===== src/rtl/stream_register_master_pkg.sv =====
// Shared constants and FSM encoding for the byte-stream register bus initiator.
// Request sync/command codes, response sync byte, parser/bus/response states.
package stream_register_master_pkg;

  localparam logic [7:0] SYNC_REQ  = 8'h55;
  localparam logic [7:0] SYNC_RSP  = 8'hAA;
  localparam logic [7:0] CMD_READ  = 8'h00;
  localparam logic [7:0] CMD_WRITE = 8'h01;

  typedef enum logic [3:0] {
    stIdle,
    stCmd,
    stAddr,
    stWrData,
    stWrStrobe,
    stRdWait,
    stTxHeader,
    stTxAddr,
    stTxData
  } stateT;

endpackage


===== src/rtl/stream_register_master_response_serialiser.sv =====
// Read-response serialiser: loads address and data, then emits AA, address and
// four little-endian data bytes under valid/ready, pulsing done on the last byte.
module stream_register_master_response_serialiser
  import stream_register_master_pkg::*;
(
  input  logic        ipClk,
  input  logic        Reset,
  input  logic        load,
  input  logic [7:0]  address,
  input  logic [31:0] data,
  output logic [7:0]  opTxData,
  output logic        opTxValid,
  input  logic        ipTxReady,
  output logic        done
);

  logic [47:0] shiftReg;
  logic [2:0]  byteIdx;

  // The outgoing byte is always the low byte of the buffer, so it only moves on a transfer.
  assign opTxData = shiftReg[7:0];
  assign done     = opTxValid & ipTxReady & (byteIdx == 3'd5);

  always_ff @(posedge ipClk) begin
    if (Reset) begin
      shiftReg  <= '0;
      byteIdx   <= '0;
      opTxValid <= 1'b0;
    end else if (load) begin
      shiftReg  <= {data, address, SYNC_RSP};
      byteIdx   <= '0;
      opTxValid <= 1'b1;
    end else if (opTxValid && ipTxReady) begin
      shiftReg <= {8'h00, shiftReg[47:8]};
      byteIdx  <= byteIdx + 3'd1;
      if (byteIdx == 3'd5) begin
        opTxValid <= 1'b0;
      end
    end
  end

endmodule


===== src/rtl/stream_register_master.sv =====
// Byte-stream command parser driving single register writes/reads on an
// 8-bit address / 32-bit data bus, with serialised read responses.
module stream_register_master
  import stream_register_master_pkg::*;
#(
  parameter int TIMEOUT    = 50000,
  parameter int RD_LATENCY = 1
) (
  input  logic        ipClk,
  input  logic        Reset,
  input  logic [7:0]  ipRxData,
  input  logic        ipRxValid,
  output logic [7:0]  opTxData,
  output logic        opTxValid,
  input  logic        ipTxReady,
  output logic [7:0]  opAddress,
  output logic [31:0] opWrData,
  output logic        opWrEnable,
  input  logic [31:0] ipRdData,
  output logic        opBusy
);

  localparam int TW = $clog2(TIMEOUT + 1);
  localparam int LW = $clog2(RD_LATENCY + 1) + 1;

  stateT         state;
  logic          isWrite;
  logic [1:0]    byteCnt;
  logic [TW-1:0] idleCnt;
  logic [LW-1:0] latCnt;
  logic          inParse;
  logic          expired;
  logic          rxSync;
  logic          rspLoad;
  logic          rspDone;
  logic          txFire;

  assign inParse = state inside {stCmd, stAddr, stWrData};
  assign expired = inParse && (idleCnt == TW'(TIMEOUT));
  assign rxSync  = ipRxValid && (ipRxData == SYNC_REQ);
  // Read data is taken after RD_LATENCY+1 cycles of a stable address.
  assign rspLoad = (state == stRdWait) && (latCnt == LW'(RD_LATENCY));
  assign txFire  = opTxValid && ipTxReady;

  stream_register_master_response_serialiser uSerialiser (
    .ipClk     (ipClk),
    .Reset     (Reset),
    .load      (rspLoad),
    .address   (opAddress),
    .data      (ipRdData),
    .opTxData  (opTxData),
    .opTxValid (opTxValid),
    .ipTxReady (ipTxReady),
    .done      (rspDone)
  );

  always_ff @(posedge ipClk) begin
    if (Reset) begin
      state      <= stIdle;
      isWrite    <= 1'b0;
      byteCnt    <= '0;
      idleCnt    <= '0;
      latCnt     <= '0;
      opAddress  <= '0;
      opWrData   <= '0;
      opWrEnable <= 1'b0;
      opBusy     <= 1'b0;
    end else begin
      opWrEnable <= 1'b0;

      if (!inParse || ipRxValid || expired) begin
        idleCnt <= '0;
      end else begin
        idleCnt <= idleCnt + 1'b1;
      end

      // On expiry the partial packet is dropped and this cycle's byte is seen as Idle input.
      if (expired) begin
        state <= rxSync ? stCmd : stIdle;
      end else begin
        case (state)
          stIdle: begin
            if (rxSync) state <= stCmd;
          end
          stCmd: begin
            if (ipRxValid) begin
              if (ipRxData == CMD_READ) begin
                isWrite <= 1'b0;
                state   <= stAddr;
              end else if (ipRxData == CMD_WRITE) begin
                isWrite <= 1'b1;
                state   <= stAddr;
              end else begin
                state <= stIdle;
              end
            end
          end
          stAddr: begin
            if (ipRxValid) begin
              opAddress <= ipRxData;
              byteCnt   <= '0;
              latCnt    <= '0;
              if (isWrite) begin
                state <= stWrData;
              end else begin
                state  <= stRdWait;
                opBusy <= 1'b1;
              end
            end
          end
          stWrData: begin
            if (ipRxValid) begin
              opWrData <= {ipRxData, opWrData[31:8]};
              byteCnt  <= byteCnt + 2'd1;
              if (byteCnt == 2'd3) begin
                state      <= stWrStrobe;
                opWrEnable <= 1'b1;
                opBusy     <= 1'b1;
              end
            end
          end
          stWrStrobe: begin
            state  <= stIdle;
            opBusy <= 1'b0;
          end
          stRdWait: begin
            if (rspLoad) state <= stTxHeader;
            else latCnt <= latCnt + 1'b1;
          end
          stTxHeader: begin
            if (txFire) state <= stTxAddr;
          end
          stTxAddr: begin
            if (txFire) state <= stTxData;
          end
          stTxData: begin
            if (rspDone) begin
              state  <= stIdle;
              opBusy <= 1'b0;
            end
          end
          default: state <= stIdle;
        endcase
      end
    end
  end

endmodule


===== config.mk =====
export PLATFORM = ihp-sg13g2
export DESIGN_NAME = stream_register_master
export DESIGN_NICKNAME = d
export VERILOG_FILES = /design/src/rtl/stream_register_master_pkg.sv /design/src/rtl/stream_register_master_response_serialiser.sv /design/src/rtl/stream_register_master.sv
export SDC_FILE = /design/constraint.sdc
export NUM_CORES = 1
export LEC_CHECK = 0
export BUFFER_PORTS_ARGS = -buffer_cell sg13g2_buf_2
export CAP_MARGIN = 20
export CORE_ASPECT_RATIO = 2
export CORE_MARGIN = 25
export CORE_UTILIZATION = 60
export DETAILED_ROUTE_END_ITERATION = 6
export HOLD_SLACK_MARGIN = 0.08
export PLACE_DENSITY = 0.91
export SYNTH_ARGS = -nofsm -noshare
export SYNTH_HDL_FRONTEND = slang
export SYNTH_HIERARCHICAL = 1
export SYNTH_SLANG_ARGS = --single-unit

===== constraint.sdc =====
create_clock -name ipClk -period 2.36 [get_ports ipClk]
set_clock_uncertainty 0.1 [all_clocks]
set_input_delay 0.354 -clock ipClk [delete_from_list [all_inputs] [get_ports ipClk]]
set_output_delay 0.354 -clock ipClk [all_outputs]
set_load 0.02 [all_outputs]

=== After elaboration in Yosys (flattened, before gate mapping) ===
Cells that the tools add are included.
W data, S select, Z words.

* Bitwise logic cells: 5
* Equal/unequal tests: 29
* Reduce and logical (&&, ||, !) cells: 27
* Mux-type cells: 34
* Add/sub/neg operators: 4

{| class="wikitable"
|+ Operator list
! kind !! count
|-
| $mux W48 || 2
|-
| $mux W4 || 10
|-
| $pmux W4 S8 || 1
|-
| $ne A3 B3 Y1 const B || 8
|-
| $add A16 B1 Y16 const B || 1
|-
| $eq A16 B16 Y1 const B || 1
|-
| $eq A4 B3 Y1 const B || 4
|-
| $mux W1 || 12
|-
| $reduce_and A4 Y1 || 3
|-
| $mux W2 || 5
|-
| $ne A2 B2 Y1 const B || 5
|-
| $reduce_bool A2 Y1 || 5
|-
| $reduce_and A9 Y1 || 1
|-
| $eq A4 B2 Y1 const B || 2
|-
| $eq A8 B1 Y1 const B || 1
|-
| $eq A8 B7 Y1 const B || 1
|-
| $logic_not A8 Y1 || 1
|-
| $pmux W2 S2 || 2
|-
| $reduce_and A7 Y1 || 1
|-
| $reduce_and A3 Y1 || 2
|-
| $add A2 B1 Y2 const B || 2
|-
| $eq A4 B1 Y1 const B || 1
|-
| $eq A4 B4 Y1 const B || 1
|-
| $logic_and A1 B1 Y1 || 4
|-
| 18 further kinds || 23
|}

* Input port bits: 44
* Register bits after elaboration: 119
* Output and inout bits: 51
* Logic and storage cells: 112

=== Longest topological paths before layout ===
Gate-level depths: netlist of the first run.

* Word-level depth: 6
* Depth in mapped cells: 10
* Depth with buffers taken out: 8

=== Hierarchy ===
Netlist of the first run, hierarchy kept.

{| class="wikitable"
|+ Modules (own cells, without submodules)
! module !! times used !! cells an instance !! sequential area each (um^2) !! area each (um^2)
|-
| stream_register_master || 1 || 359 || 3282.2 || 6471.9
|-
| stream_register_master_response_serialiser || 1 || 283 || 2547.4 || 5444.7
|}

=== Least setup slack after synthesis of the first run ===
OpenSTA, ideal clock, no wires.

* Path kind: register to register
* Start point: register state[2]
* End point: register uSerialiser.shiftReg[29]
* Path buffers: 4
* Library setup time: 0.134 ns
* Path slack: 0.992 ns
* Cell stages (with the launch flop): 11
* Data required time: 2.126 ns
* Clock period less this slack: 1.368 ns
* Arrival time: 1.133 ns
* Cells stage by stage: dfrbpq_1 -> buf_1 -> nand2b_1 -> nor2_1 -> nand2_1 -> nor2_1 -> buf_8 -> buf_8 -> buf_8 -> nor3_1 -> nor4_2

* Word-level cells in the longest chain between the ends: 3
* Elaborated cells between the ends (all ways): 4
* Classes of those cells: eq/ne: 1; mux: 1; reduce/logical: 2

{| class="wikitable"
|+ RTL lines
! element !! RTL line !! RTL
|-
| start: declaration || stream_register_master.sv:26 || <nowiki>stateT state;</nowiki>
|-
| start signal: assignment || stream_register_master.sv:59 || <nowiki>state <= stIdle;</nowiki>
|-
| start signal: assignment || stream_register_master.sv:79 || <nowiki>state <= rxSync ? stCmd : stIdle;</nowiki>
|-
| start signal: assignment || stream_register_master.sv:83 || <nowiki>if (rxSync) state <= stCmd;</nowiki>
|-
| $eq A4 B3 Y1 (*) || stream_register_master.sv:42 || <nowiki>assign rspLoad = (state == stRdWait) && (latCnt == LW'(RD_LATENCY));</nowiki>
|-
| $logic_and A1 B1 Y1 (*) || stream_register_master.sv:42 ||
|-
| net rspLoad || stream_register_master.sv:34 || <nowiki>logic rspLoad;</nowiki>
|-
| $mux W48 / $reduce_bool A2 Y1 (equally long branches) || n/a ||
|-
| end signal: assignment || stream_register_master_response_serialiser.sv:30 || <nowiki>shiftReg <= {data, address, SYNC_RSP};</nowiki>
|-
| end signal: assignment || stream_register_master_response_serialiser.sv:34 || <nowiki>shiftReg <= {8'h00, shiftReg[47:8]};</nowiki>
|-
| end: declaration || stream_register_master_response_serialiser.sv:17 || <nowiki>logic [47:0] shiftReg;</nowiki>
|}

The timed path passes the listed nets; every way through them passes the cells marked *.
A chain may end at the register's enable or synchronous reset.

=== Worst setup path after layout of the first run ===
* Start point: register state[2]
* End point: register uSerialiser.shiftReg[38]

The elaborated chain is that of the path after synthesis.

==> summary.txt, run 1 <==
Power
  – VDD IR-drop max: 0.00531 V
  – Cell Pwr Density: 375 nW/um^2
  – P_leak: 0.393 uW

Cells and area
  – Commonest non-fill, non-tap cells in the layout: dfrbpq_1, tiehi, buf_2, nor2_1, buf_1
  – Ant diodes: 0
  – Share of cells above drive strength 1: 0.322
  – Final nets: 978
  – Non-Filler Instances: 941
  – Post-route cell area: 15100 sq um
  – Area Growth Syn to Fin: 26.5%

Route
  – DR pass1 iterations: 5
  – Via-to-Cell Ratio: 6.07
  – Drt wl/cell: 27.8 um
  – Top sig layer: Metal4
  – Metal3 wire length: 9.16 mm
  – Initial DRC Count: 475
  – Antenna Nets Post-Route: 0
  – Routed wl Metal4: 1.82 mm
  – Vias after detailed routing: 5713
  – Metal2 wire length: 15.2 mm
  – Post-route DRC: 0
  – Final wirelength: 26.1 mm

CTS
  – Hold-fix buffers, CTS: 15
  – Clock latency at the later pin of the worst-skew pair: 370 ps
  – Num CTS Buffers: 49
  – CTS tree: built
  – Post-CTS sizing: 0
  – CTS Sinks: 119
  – Maximum root-to-sink buffer count: 3
  – Post-CTS Setup Bufs: 0
  – H-Tree Depth: 5
  – CTS root buf: buf_8
  – Clock Pin Slew Worst Setup and Hold Paths: 20 ps

Run status
  – Failing checks: fanout limit
  – Status: finished with violations

Placed design
  – Hpwl dp: 18.7 mm
  – Area after DPL: 13200 sq um
  – PortBufs: 94
  – Placed insts: 864
  – GP Congestion: 0.567

Timing
  – Fin. max-slew vios: 0
  – Setup_tns: 0 ps
  – RSZ-0062 raised after global routing: false
  – Slew headroom: 0.820
  – Final Hold Violating Endpoints: 0
  – Tcrit/Tclk final: 0.891
  – Slew @ Worst Pin: 451 ps
  – Fmax achieved: 476 MHz
  – Period minus WS final: 2100 ps
  – Max-fanout violation count: 1
  – Final setup viols: 0

Job
  – Maxcap violations: 0

Floorplanning
  – Die X: 150 um
  – Die ar.: 37300 sq um
  – Io pins: 95
  – Tap Cells: 0
  – Die Y: 249 um
  – Starting density of the core: 0.613
  – Core Rows: 52
  – Total core area: 19400 sq um

Worst hold path
  – Hold WC Path Type: input pin to flop

Synthesis
  – Post-synthesis sequential area ratio: 0.489
  – Synth Register Bits: 119
  – Synth top area cells: dfrbpq_1, nor4_2, nand2_2
  – Ys flop type: dfrbpq_1
  – Synth area leader: dfrbpq_1
  – Synth Area per Inst: 18.6 sq um
  – Yosys warning count: 4
  – Yosys cell types: 37
  – Mapped Area: 11900 sq um
  – Cells after Synth: 642
  – Top cell type's share of synthesized area: 0.489

GRT
  – Initial antenna violation count: 0
  – Tot GR Track Use: 0.0954
  – First-pass GRT wire length: 39.4 mm
  – Pin count of the biggest net entering global routing: 17
  – Global route overflow: 0
  – Vias in the first global route: 5597

Critical path
  – Crit end category: flop
  – Setup CP Type: flop to flop
  – Arr. time, crit path: 2250 ps
  – Crit-path max FO: 8
  – Startpoint class of the critical path: flop
  – Req. time, crit path: 2510 ps
[metal layers]
| metal | vias up | global-route usage |
|---|---|---|
| Metal4 | 0 | 0.00553 |
| Metal3 | 281 | 0.116 |
| Metal5 | - | 0 |
| Metal1 | 2797 | - |
| Metal2 | 2635 | 0.279 |
[through the flow]
| step | power [uW] | util | hold slack (ps) | worst slack [ps] |
|---|---|---|---|---|
| 6_report | 5660 | 0.775 | 101 | 257 |
| 3_3_place_gp | 2830 | 0.680 | 189 | 511 |
| 2_1_floorplan | 2800 | - | 175 | 992 |
| 5_1_grt | 5790 | 0.775 | 81.0 | 86.7 |
| 4_1_cts | 5650 | 0.772 | 81.7 | 326 |
| 3_5_place_dp | 2830 | 0.680 | 196 | 418 |
[layout make-up]
cell class / instances / area, sq um
clock buffers: 49 / 1500
clock inverters: 9 / 49.0
fillers: 736 / 4360
inverters: 7 / 39.9
multi-input cells: 454 / 5090
flip-flops and latches: 119 / 5830
tie cells: 119 / 864
repair buffers: 184 / 1700
[synthesized netlist by cell type, types with 2 or more instances]
master	count
dfrbpq_1	119
nor2_1	70
nand2_2	61
nor3_1	53
nand2_1	38
nor4_2	32
nor3_2	31
a21oi_2	30
buf_1	25
a21oi_1	24
nand3_1	19
nor2b_1	17
buf_8	13
xor2_1	12
a22oi_1	9
buf_2	9
buf_4	7
nand4_1	7
xnor2_1	7
and4_1	6
buf_16	6
inv_1	6
nand2b_1	5
nor4_1	5
nand3b_1	4
o21ai_1	4
a21o_1	3
and2_1	3
mux2_1	3
or2_1	3
or4_1	3
and3_1	2
tiehi	2
[registers in the layout, indices dropped and copies added (netlist names)]
register               count
latCnt                     2
uSerialiser/opTxValid      1
uSerialiser/shiftReg      48
opAddress                  8
opWrData                  32
state                      4
isWrite                    1
opWrEnable                 1
idleCnt                   16
byteCnt                    2
opBusy                     1
uSerialiser/byteIdx        3
[logic make-up (layout without fill, tap and decap cells)]
group           after synthesis  count (layout)  share of synthesized area
compound gates               71              71                     0.0705
xor+xnor                     19              19                     0.0231
buf+inv                      67             249                     0.0825
flops                       119             119                      0.489
mux                           3               3                    0.00457
other cells                   2             119                    0.00122
simple gates                361             361                      0.329
[critical path, stage by stage, from the launching register on]
cell and delay [ps]:
dfrbpq_1 240, nand2b_1 120, nor2_1 160, nand2_1 90
nor2_1 190, buf_1 230, buf_1 220, nor3_1 110
nor4_2 130, dlygate4sd3_1 400
[power breakdown]
| part | internal, uW | switching [uW] |
|---|---|---|
| combinational | 39.7 | 66.7 |
| sequential | 2730 | 0.0416 |
| clock | 2020 | 801 |
| total | 4790 | 868 |
[worst paths after layout]
kind | start | end | slack [ps] | cells after the start
min reg2reg | opWrData[1] | opWrData[1] | 200 | 2
max reg2reg | state[2] | uSerialiser/shiftReg[38] | 260 | 9
max | state[2] | uSerialiser/shiftReg[38] | 260 | 9
min | ipRdData[0] | uSerialiser/shiftReg[16] | 100 | 3
No activity file was read; power rests on OpenSTA's default activity.
==> run 2: changes to the inputs <==
--- a/config.mk
+++ b/config.mk
@@ -7,12 +7,14 @@
 export LEC_CHECK = 0
 export BUFFER_PORTS_ARGS = -buffer_cell sg13g2_buf_2
 export CAP_MARGIN = 20
+export CELL_PAD_IN_SITES_DETAIL_PLACEMENT = 1
+export CELL_PAD_IN_SITES_GLOBAL_PLACEMENT = 1
 export CORE_ASPECT_RATIO = 2
 export CORE_MARGIN = 25
-export CORE_UTILIZATION = 60
+export CORE_UTILIZATION = 51
 export DETAILED_ROUTE_END_ITERATION = 6
 export HOLD_SLACK_MARGIN = 0.08
-export PLACE_DENSITY = 0.91
+export PLACE_DENSITY = 0.93
 export SYNTH_ARGS = -nofsm -noshare
 export SYNTH_HDL_FRONTEND = slang
 export SYNTH_HIERARCHICAL = 1
==> run 2 against run 1 <==
  * The flow still finishes with violations (fanout limit)
  * Clock power rose by 1%
  * Flip-flop and latch count did not move
  * Routed wire length rose by 17%
  * Sequential share of layout area rose by 0.38 points
  * Final cell count fell by 1.1%
  * Critical path depth did not move
  * Clock-buffer cell count did not move
  * Register-to-register slack improved by 170 ps
  * Total power rose by 0.63%
  * Fmax rose by 8.7%
  * Via count rose by 1.6%
  * Sequential power barely moved
  * Critical path type unchanged
  * Largest power group unchanged
==> summary.txt, run 2 (synthesis results as in run 1) <==
Cells and area
  – Final Util: 0.656 (was 0.775)
  – Ant diodes: 0 (unchanged)
  – Fillers: 1427 (was 736)
  – Commonest non-fill, non-tap cells in the layout: dfrbpq_1, tiehi, buf_2, nor2_1, buf_1 (unchanged)
  – Area occupied by multi-input gates: 5090 sq um (unchanged)
  – Non-Filler Instances: 931 (was 941)
  – Final nets: 968 (was 978)
  – Flip-flop and latch area: 5830 sq um (unchanged)
  – Share of cells above drive strength 1: 0.325 (was 0.322)
  – Top reg by flops: uSerialiser/shiftReg (unchanged)
  – Regs by FF count: uSerialiser/shiftReg (48), opWrData (32), idleCnt (16) (unchanged)
  – Area Growth Syn to Fin: 25.2% (was 26.5%)
  – Number of flip-flops in the largest register: 48 (unchanged)

GRT
  – Pin count of the biggest net entering global routing: 17 (unchanged)
  – Vias in the first global route: 5948 (was 5597)
  – Initial antenna violation count: 0 (unchanged)
  – Global route overflow: 0 (unchanged)
  – Tot GR Track Use: 0.100 (was 0.0954)
  – First-pass GRT wire length: 46.1 mm (was 39.4 mm)

Route
  – Via-to-Cell Ratio: 6.23 (was 6.07)
  – Initial DRC Count: 416 (was 475)
  – Final wirelength: 30.7 mm (was 26.1 mm)
  – Vias after detailed routing: 5802 (was 5713)
  – Post-route DRC: 0 (unchanged)
  – DR pass1 iterations: 5 (unchanged)
  – Drt wl/cell: 33.0 um (was 27.8 um)
  – Antenna Nets Post-Route: 0 (unchanged)

Timing
  – Slew @ Worst Pin: 404 ps (was 451 ps)
  – Final setup viols: 0 (unchanged)
  – Slew headroom: 0.839 (was 0.820)
  – RSZ-0062 raised after global routing: false (unchanged)
  – Fin. max-slew vios: 0 (unchanged)
  – Fmax achieved: 517 MHz (was 476 MHz)
  – Final Hold Violating Endpoints: 0 (unchanged)
  – Setup_tns: 0 ps (unchanged)
  – Tcrit/Tclk final: 0.819 (was 0.891)
  – Period minus WS final: 1930 ps (was 2100 ps)
  – Max-fanout violation count: 1 (unchanged)

Floorplanning
  – Total core area: 22800 sq um (was 19400 sq um)
  – Die ar.: 42100 sq um (was 37300 sq um)
  – Die Y: 266 um (was 249 um)
  – Starting density of the core: 0.524 (was 0.613)
  – Io pins: 95 (unchanged)
  – Tap Cells: 0 (unchanged)
  – Die X: 158 um (was 150 um)
  – Core Rows: 56 (was 52)

Power
  – Internal Power: 4790 uW (about the same)
  – Sw frac: 0.159 (was 0.153)
  – Clk network pwr share: 0.502 (was 0.498)
  – P_leak: 0.482 uW (was 0.393 uW)
  – Combinational Power Share: 0.018 (was 0.019)
  – Psw: 908 uW (was 868 uW)
  – Final Power: 5690 uW (was 5660 uW)
  – VDD IR-drop max: 0.00483 V (was 0.00531 V)
  – Seq pwr share: 0.480 (was 0.483)
  – Cell Pwr Density: 381 nW/um^2 (was 375 nW/um^2)

Critical path
  – Arr. time, crit path: 2080 ps (was 2250 ps)
  – Startpoint class of the critical path: flop (unchanged)
  – Worst reg2reg path startpoint: state[2] (unchanged)
  – Crit end category: flop (unchanged)
  – Setup CP Type: flop to flop (unchanged)
  – Slowest-stage cell, CP: dfrbpq_1 (was dlygate4sd3_1)
  – FF-to-FF setup slack: 430 ps (was 260 ps)
  – Crit-path max FO: 8 (unchanged)
  – Crit-path max cell delay: 250 ps (was 400 ps)
  – Crit Reg-Reg Endpoint: uSerialiser/shiftReg[40] (was uSerialiser/shiftReg[38])
  – Crit-path leading delay family: buffers and inverters (unchanged)
  – WP buf/inv: 3 (unchanged)
  – Req. time, crit path: 2510 ps (about the same)
  – Reg2reg path depth: 9 (unchanged)
  – Crit path cell chain: nand2b_1, nor2_1, nand2_1, nor2_1, buf_1, buf_1, buf_1, a22oi_1, nor2_1 (was nand2b_1, nor2_1, nand2_1, nor2_1, buf_1, buf_1, nor3_1, nor4_2, dlygate4sd3_1)

Placed design
  – Placed insts: 861 (was 864)
  – PortBufs: 94 (unchanged)
  – GP Congestion: 0.551 (was 0.567)
  – Hpwl dp: 21.0 mm (was 18.7 mm)

Worst hold path
  – HP Start: ipRdData[3] (was ipRdData[0])
  – Hold WC Path Type: input pin to flop (unchanged)
  – Hold Path Depth: 3 (unchanged)
  – Hold endpoint: uSerialiser/shiftReg[19] (was uSerialiser/shiftReg[16])

CTS
  – H-Tree Depth: 5 (unchanged)
  – CTS Sinks: 119 (unchanged)
  – Clock Pin Slew Worst Setup and Hold Paths: 30 ps (was 20 ps)
  – Maximum root-to-sink buffer count: 3 (unchanged)
  – CTS tree: built (unchanged)
  – Num CTS Buffers: 49 (unchanged)
  – CTS root buf: buf_8 (unchanged)
  – Clock latency at the later pin of the worst-skew pair: 370 ps (about the same)

Job
  – Maxcap violations: 0 (unchanged)

Run status
  – Status: finished with violations (unchanged)
  – Failing checks: fanout limit (unchanged)
run 2: cell types whose count changed in the layout (fill, tap and decap cells not counted), sizes merged:
cell	change
dlygate4sd3	-7
buf	-3
run 2: routing by layer:
metal   routed length [um]  up-vias  GRT usage  part of all wire
Metal5                   0        -          0                 0
Metal1                   -     2766          -                 -
Metal3               10400      208      0.119              0.34
Metal4                1680        0    0.00778             0.055
Metal2               18600     2828      0.295              0.61
run 2: worst max-delay path by stage:
| stage | from | end | slack (ps) | cells after the start |
|---|---|---|---|---|
| 2_1_floorplan | state[2] | uSerialiser/shiftReg[29] | 990 | 10 |
| 3_3_place_gp | state[1] | uSerialiser/shiftReg[47] | 670 | 10 |
| 3_5_place_dp | state[1] | uSerialiser/shiftReg[47] | 520 | 10 |
| 4_1_cts | state[1] | uSerialiser/shiftReg[5] | 460 | 9 |
| 5_1_grt | state[2] | uSerialiser/shiftReg[41] | 210 | 9 |
| 6_report | state[2] | uSerialiser/shiftReg[40] | 430 | 9 |
run 2: power by group through the flow:
| stage | combinational [uW] | sequential, uW | clock, uW |
|---|---|---|---|
| 6_report | 104 | 2730 | 2860 |
| 5_1_grt | 115 | 2730 | 2960 |
| 4_1_cts | 90.5 | 2730 | 2860 |
| 3_5_place_dp | 81.4 | 2750 | 0 |
| 3_3_place_gp | 79.0 | 2750 | 0 |
| 2_1_floorplan | 41.0 | 2750 | 0 |
run 2: what timing repair did:
item	CTS	global route
gates resized for setup	0	0
setup buffers	0	0
hold buffers	8	4
hold endpoints to repair	10	4
setup endpoints to repair	0	0
run 2: worst reg2reg max path: stages, from the launching register on:
cell      delay (ps)
dfrbpq_1         250
nand2b_1         130
nor2_1           180
nand2_1           90
nor2_1           190
buf_1            230
buf_1            230
buf_1            210
a22oi_1          150
nor2_1            70
run 2: stage by stage:
step / setup slack [ps] / area [sq um] / hold slack (ps)
2_1_floorplan: 992 / 12800 / 175
3_3_place_gp: 673 / 13200 / 189
3_5_place_dp: 520 / 13200 / 190
4_1_cts: 465 / 14900 / 80.1
5_1_grt: 210 / 14900 / 84.1
6_report: 426 / 14900 / 97.8
run 2: cell type report:
class	count	area share
Sequential cell	119	0.391
Multi-Input combinational cell	454	0.341
Timing Repair Buffer	174	0.104
Clock buffer	49	0.101
Tie cell	119	0.0579
Clock inverter	9	0.00328
Inverter	7	0.00267
==> run 3: changes to the inputs <==
--- a/config.mk
+++ b/config.mk
@@ -11,10 +11,10 @@
 export CELL_PAD_IN_SITES_GLOBAL_PLACEMENT = 1
 export CORE_ASPECT_RATIO = 2
 export CORE_MARGIN = 25
-export CORE_UTILIZATION = 51
+export CORE_UTILIZATION = 47
 export DETAILED_ROUTE_END_ITERATION = 6
 export HOLD_SLACK_MARGIN = 0.08
-export PLACE_DENSITY = 0.93
+export PLACE_DENSITY = 0.87
 export SYNTH_ARGS = -nofsm -noshare
 export SYNTH_HDL_FRONTEND = slang
 export SYNTH_HIERARCHICAL = 1
==> constraint.sdc (replaced) <==
create_clock -name ipClk -period 1.9 [get_ports ipClk]
set_clock_uncertainty 0.1 [all_clocks]
set_input_delay 0.285 -clock ipClk [delete_from_list [all_inputs] [get_ports ipClk]]
set_output_delay 0.285 -clock ipClk [all_outputs]
set_load 0.02 [all_outputs]
==> run 3 against run 2 <==
  * The flow still finishes with violations (fanout limit)
  * Die area up 6.3%
  * Cell area up 3.9%
  * Global-route usage down 0.61 points
  * Sequential share of layout area down 1.5 points
  * Utilization down 3.4 points
  * Hold slack better by 49 ps
  * Register-to-register slack worse by 230 ps
  * Final cell count up 4.2%
  * Sequential power up 25%
  * Critical endpoint is now uSerialiser/shiftReg[19]
==> summary.txt, run 3 (synthesis results as in run 1) <==
Critical path
  – Crit end category: flop (unchanged)
  – Reg2reg path depth: 8 (was 9)
  – Crit-path max FO: 8 (unchanged)
  – Req. time, crit path: 2020 ps (was 2510 ps)
  – Setup CP Type: flop to flop (unchanged)
  – Arr. time, crit path: 1820 ps (was 2080 ps)
  – Startpoint class of the critical path: flop (unchanged)

Floorplanning
  – Core Rows: 59 (was 56)
  – Starting density of the core: 0.478 (was 0.524)
  – Io pins: 95 (unchanged)
  – Die ar.: 44700 sq um (was 42100 sq um)
  – Die X: 163 um (was 158 um)
  – Die Y: 275 um (was 266 um)
  – Tap Cells: 0 (unchanged)
  – Total core area: 24900 sq um (was 22800 sq um)

Cells and area
  – Non-Filler Instances: 970 (was 931)
  – Commonest non-fill, non-tap cells in the layout: dfrbpq_1, tiehi, buf_2, buf_1, nor2_1 (was dfrbpq_1, tiehi, buf_2, nor2_1, buf_1)
  – Top reg by flops: uSerialiser/shiftReg (unchanged)
  – Flip-flop and latch area: 5830 sq um (unchanged)
  – Final Util: 0.622 (was 0.656)
  – Area Growth Syn to Fin: 30.1% (was 25.2%)
  – Final nets: 1007 (was 968)
  – Regs by FF count: uSerialiser/shiftReg (48), opWrData (32), idleCnt (16) (unchanged)
  – Ant diodes: 0 (unchanged)
  – Share of cells above drive strength 1: 0.316 (was 0.325)
  – Fillers: 1573 (was 1427)
  – Number of flip-flops in the largest register: 48 (unchanged)
  – Area occupied by multi-input gates: 5090 sq um (unchanged)

Worst hold path
  – Hold Path Depth: 4 (was 3)
  – Hold WC Path Type: input pin to flop (unchanged)

Timing
  – Max-fanout violation count: 1 (unchanged)
  – Final setup viols: 0 (unchanged)
  – Slew @ Worst Pin: 288 ps (was 404 ps)
  – Final Hold Violating Endpoints: 0 (unchanged)
  – RSZ-0062 raised after global routing: false (unchanged)
  – Fin. max-slew vios: 0 (unchanged)
  – Period minus WS final: 1700 ps (was 1930 ps)
  – Fmax achieved: 588 MHz (was 517 MHz)
  – Slew headroom: 0.885 (was 0.839)
  – Tcrit/Tclk final: 0.895 (was 0.819)
  – Setup_tns: 0 ps (unchanged)

CTS
  – CTS tree: built (unchanged)
  – Clock Pin Slew Worst Setup and Hold Paths: 20 ps (was 30 ps)
  – H-Tree Depth: 5 (unchanged)
  – CTS root buf: buf_8 (unchanged)
  – CTS Sinks: 119 (unchanged)
  – Maximum root-to-sink buffer count: 3 (unchanged)
  – Num CTS Buffers: 49 (unchanged)
  – Clock latency at the later pin of the worst-skew pair: 370 ps (about the same)

Power
  – Final Power: 7110 uW (was 5690 uW)
  – P_leak: 0.596 uW (was 0.482 uW)
  – Cell Pwr Density: 458 nW/um^2 (was 381 nW/um^2)
  – VDD IR-drop max: 0.00625 V (was 0.00483 V)

Placed design
  – Placed insts: 871 (was 861)
  – Hpwl dp: 20.5 mm (was 21.0 mm)
  – GP Congestion: 0.551 (about the same)
  – PortBufs: 94 (unchanged)

GRT
  – Tot GR Track Use: 0.0942 (was 0.100)
  – Pin count of the biggest net entering global routing: 17 (unchanged)
  – Global route overflow: 0 (unchanged)
  – First-pass GRT wire length: 46.7 mm (was 46.1 mm)
  – Vias in the first global route: 6042 (was 5948)
  – Initial antenna violation count: 0 (unchanged)

Route
  – Initial DRC Count: 433 (was 416)
  – Final wirelength: 30.8 mm (was 30.7 mm)
  – Via-to-Cell Ratio: 6.02 (was 6.23)
  – Antenna Nets Post-Route: 0 (unchanged)
  – DR pass1 iterations: 5 (unchanged)
  – Drt wl/cell: 31.7 um (was 33.0 um)
  – Post-route DRC: 0 (unchanged)
  – Vias after detailed routing: 5844 (was 5802)

Job
  – Maxcap violations: 0 (unchanged)

Run status
  – Failing checks: fanout limit (unchanged)
  – Status: finished with violations (unchanged)
-- run 3: cell count changes in the layout (fill, tap and decap cells not counted), sizes merged --
cell,before,now
dlygate4sd3,12,40
buf,211,222
-- run 3: cell type report --
class	count	area share
flip-flops and latches	119	0.376
clock buffers	49	0.0970
tie cells	119	0.0557
clock inverters	9	0.00316
multi-input cells	454	0.328
inverters	7	0.00257
repair buffers	213	0.137
-- run 3: timing repair --
| item | 4_1_cts | 5_1_grt |
|---|---|---|
| endpoints found under the hold margin | 47 | 1 |
| gates resized for setup | 0 | 0 |
| setup endpoints to repair | 0 | 20 |
| hold buffers | 39 | 1 |
| setup buffers | 0 | 1 |
-- run 3: power by group --
part           internal [uW]  switching, uW
Combinational           73.4           93.4
Sequential              3400         0.0656
Clock                   2510           1040
Total                   5970           1130
-- run 3: per-layer routing --
layer / up-vias / routed length [um] / global-route usage / share of wire
Metal5: - / 0 / 0 / 0
Metal4: 2 / 1520 / 0.00399 / 0.049
Metal3: 186 / 10500 / 0.112 / 0.34
Metal2: 2828 / 18700 / 0.280 / 0.61
Metal1: 2828 / - / - / -
-- run 3: through the flow --
stage	worst slack, ps	hold WS, ps	cell area (sq um)
2_1_floorplan	532	175	12800
3_3_place_gp	281	190	13300
3_5_place_dp	160	196	13300
4_1_cts	90.6	94.3	15500
5_1_grt	64.2	139	15500
6_report	199	147	15500
-- run 3: path summary, 6_finish.rpt --
kind,start,endpoint,slack [ps]
setup / recovery,state[3],uSerialiser/shiftReg[19],200
hold / removal,ipTxReady,uSerialiser/byteIdx[2],150
setup reg to reg,state[3],uSerialiser/shiftReg[19],200
hold reg to reg,opWrData[7],opWrData[7],200
-- run 3: worst max-delay path: stages, from the launching register on --
cell	delay (ps)
dfrbpq_1	250
nand2b_1	140
nor2_1	160
nand2_1	90
nor2_1	110
buf_1	210
buf_1	240
nor3_2	90
nor4_2	160
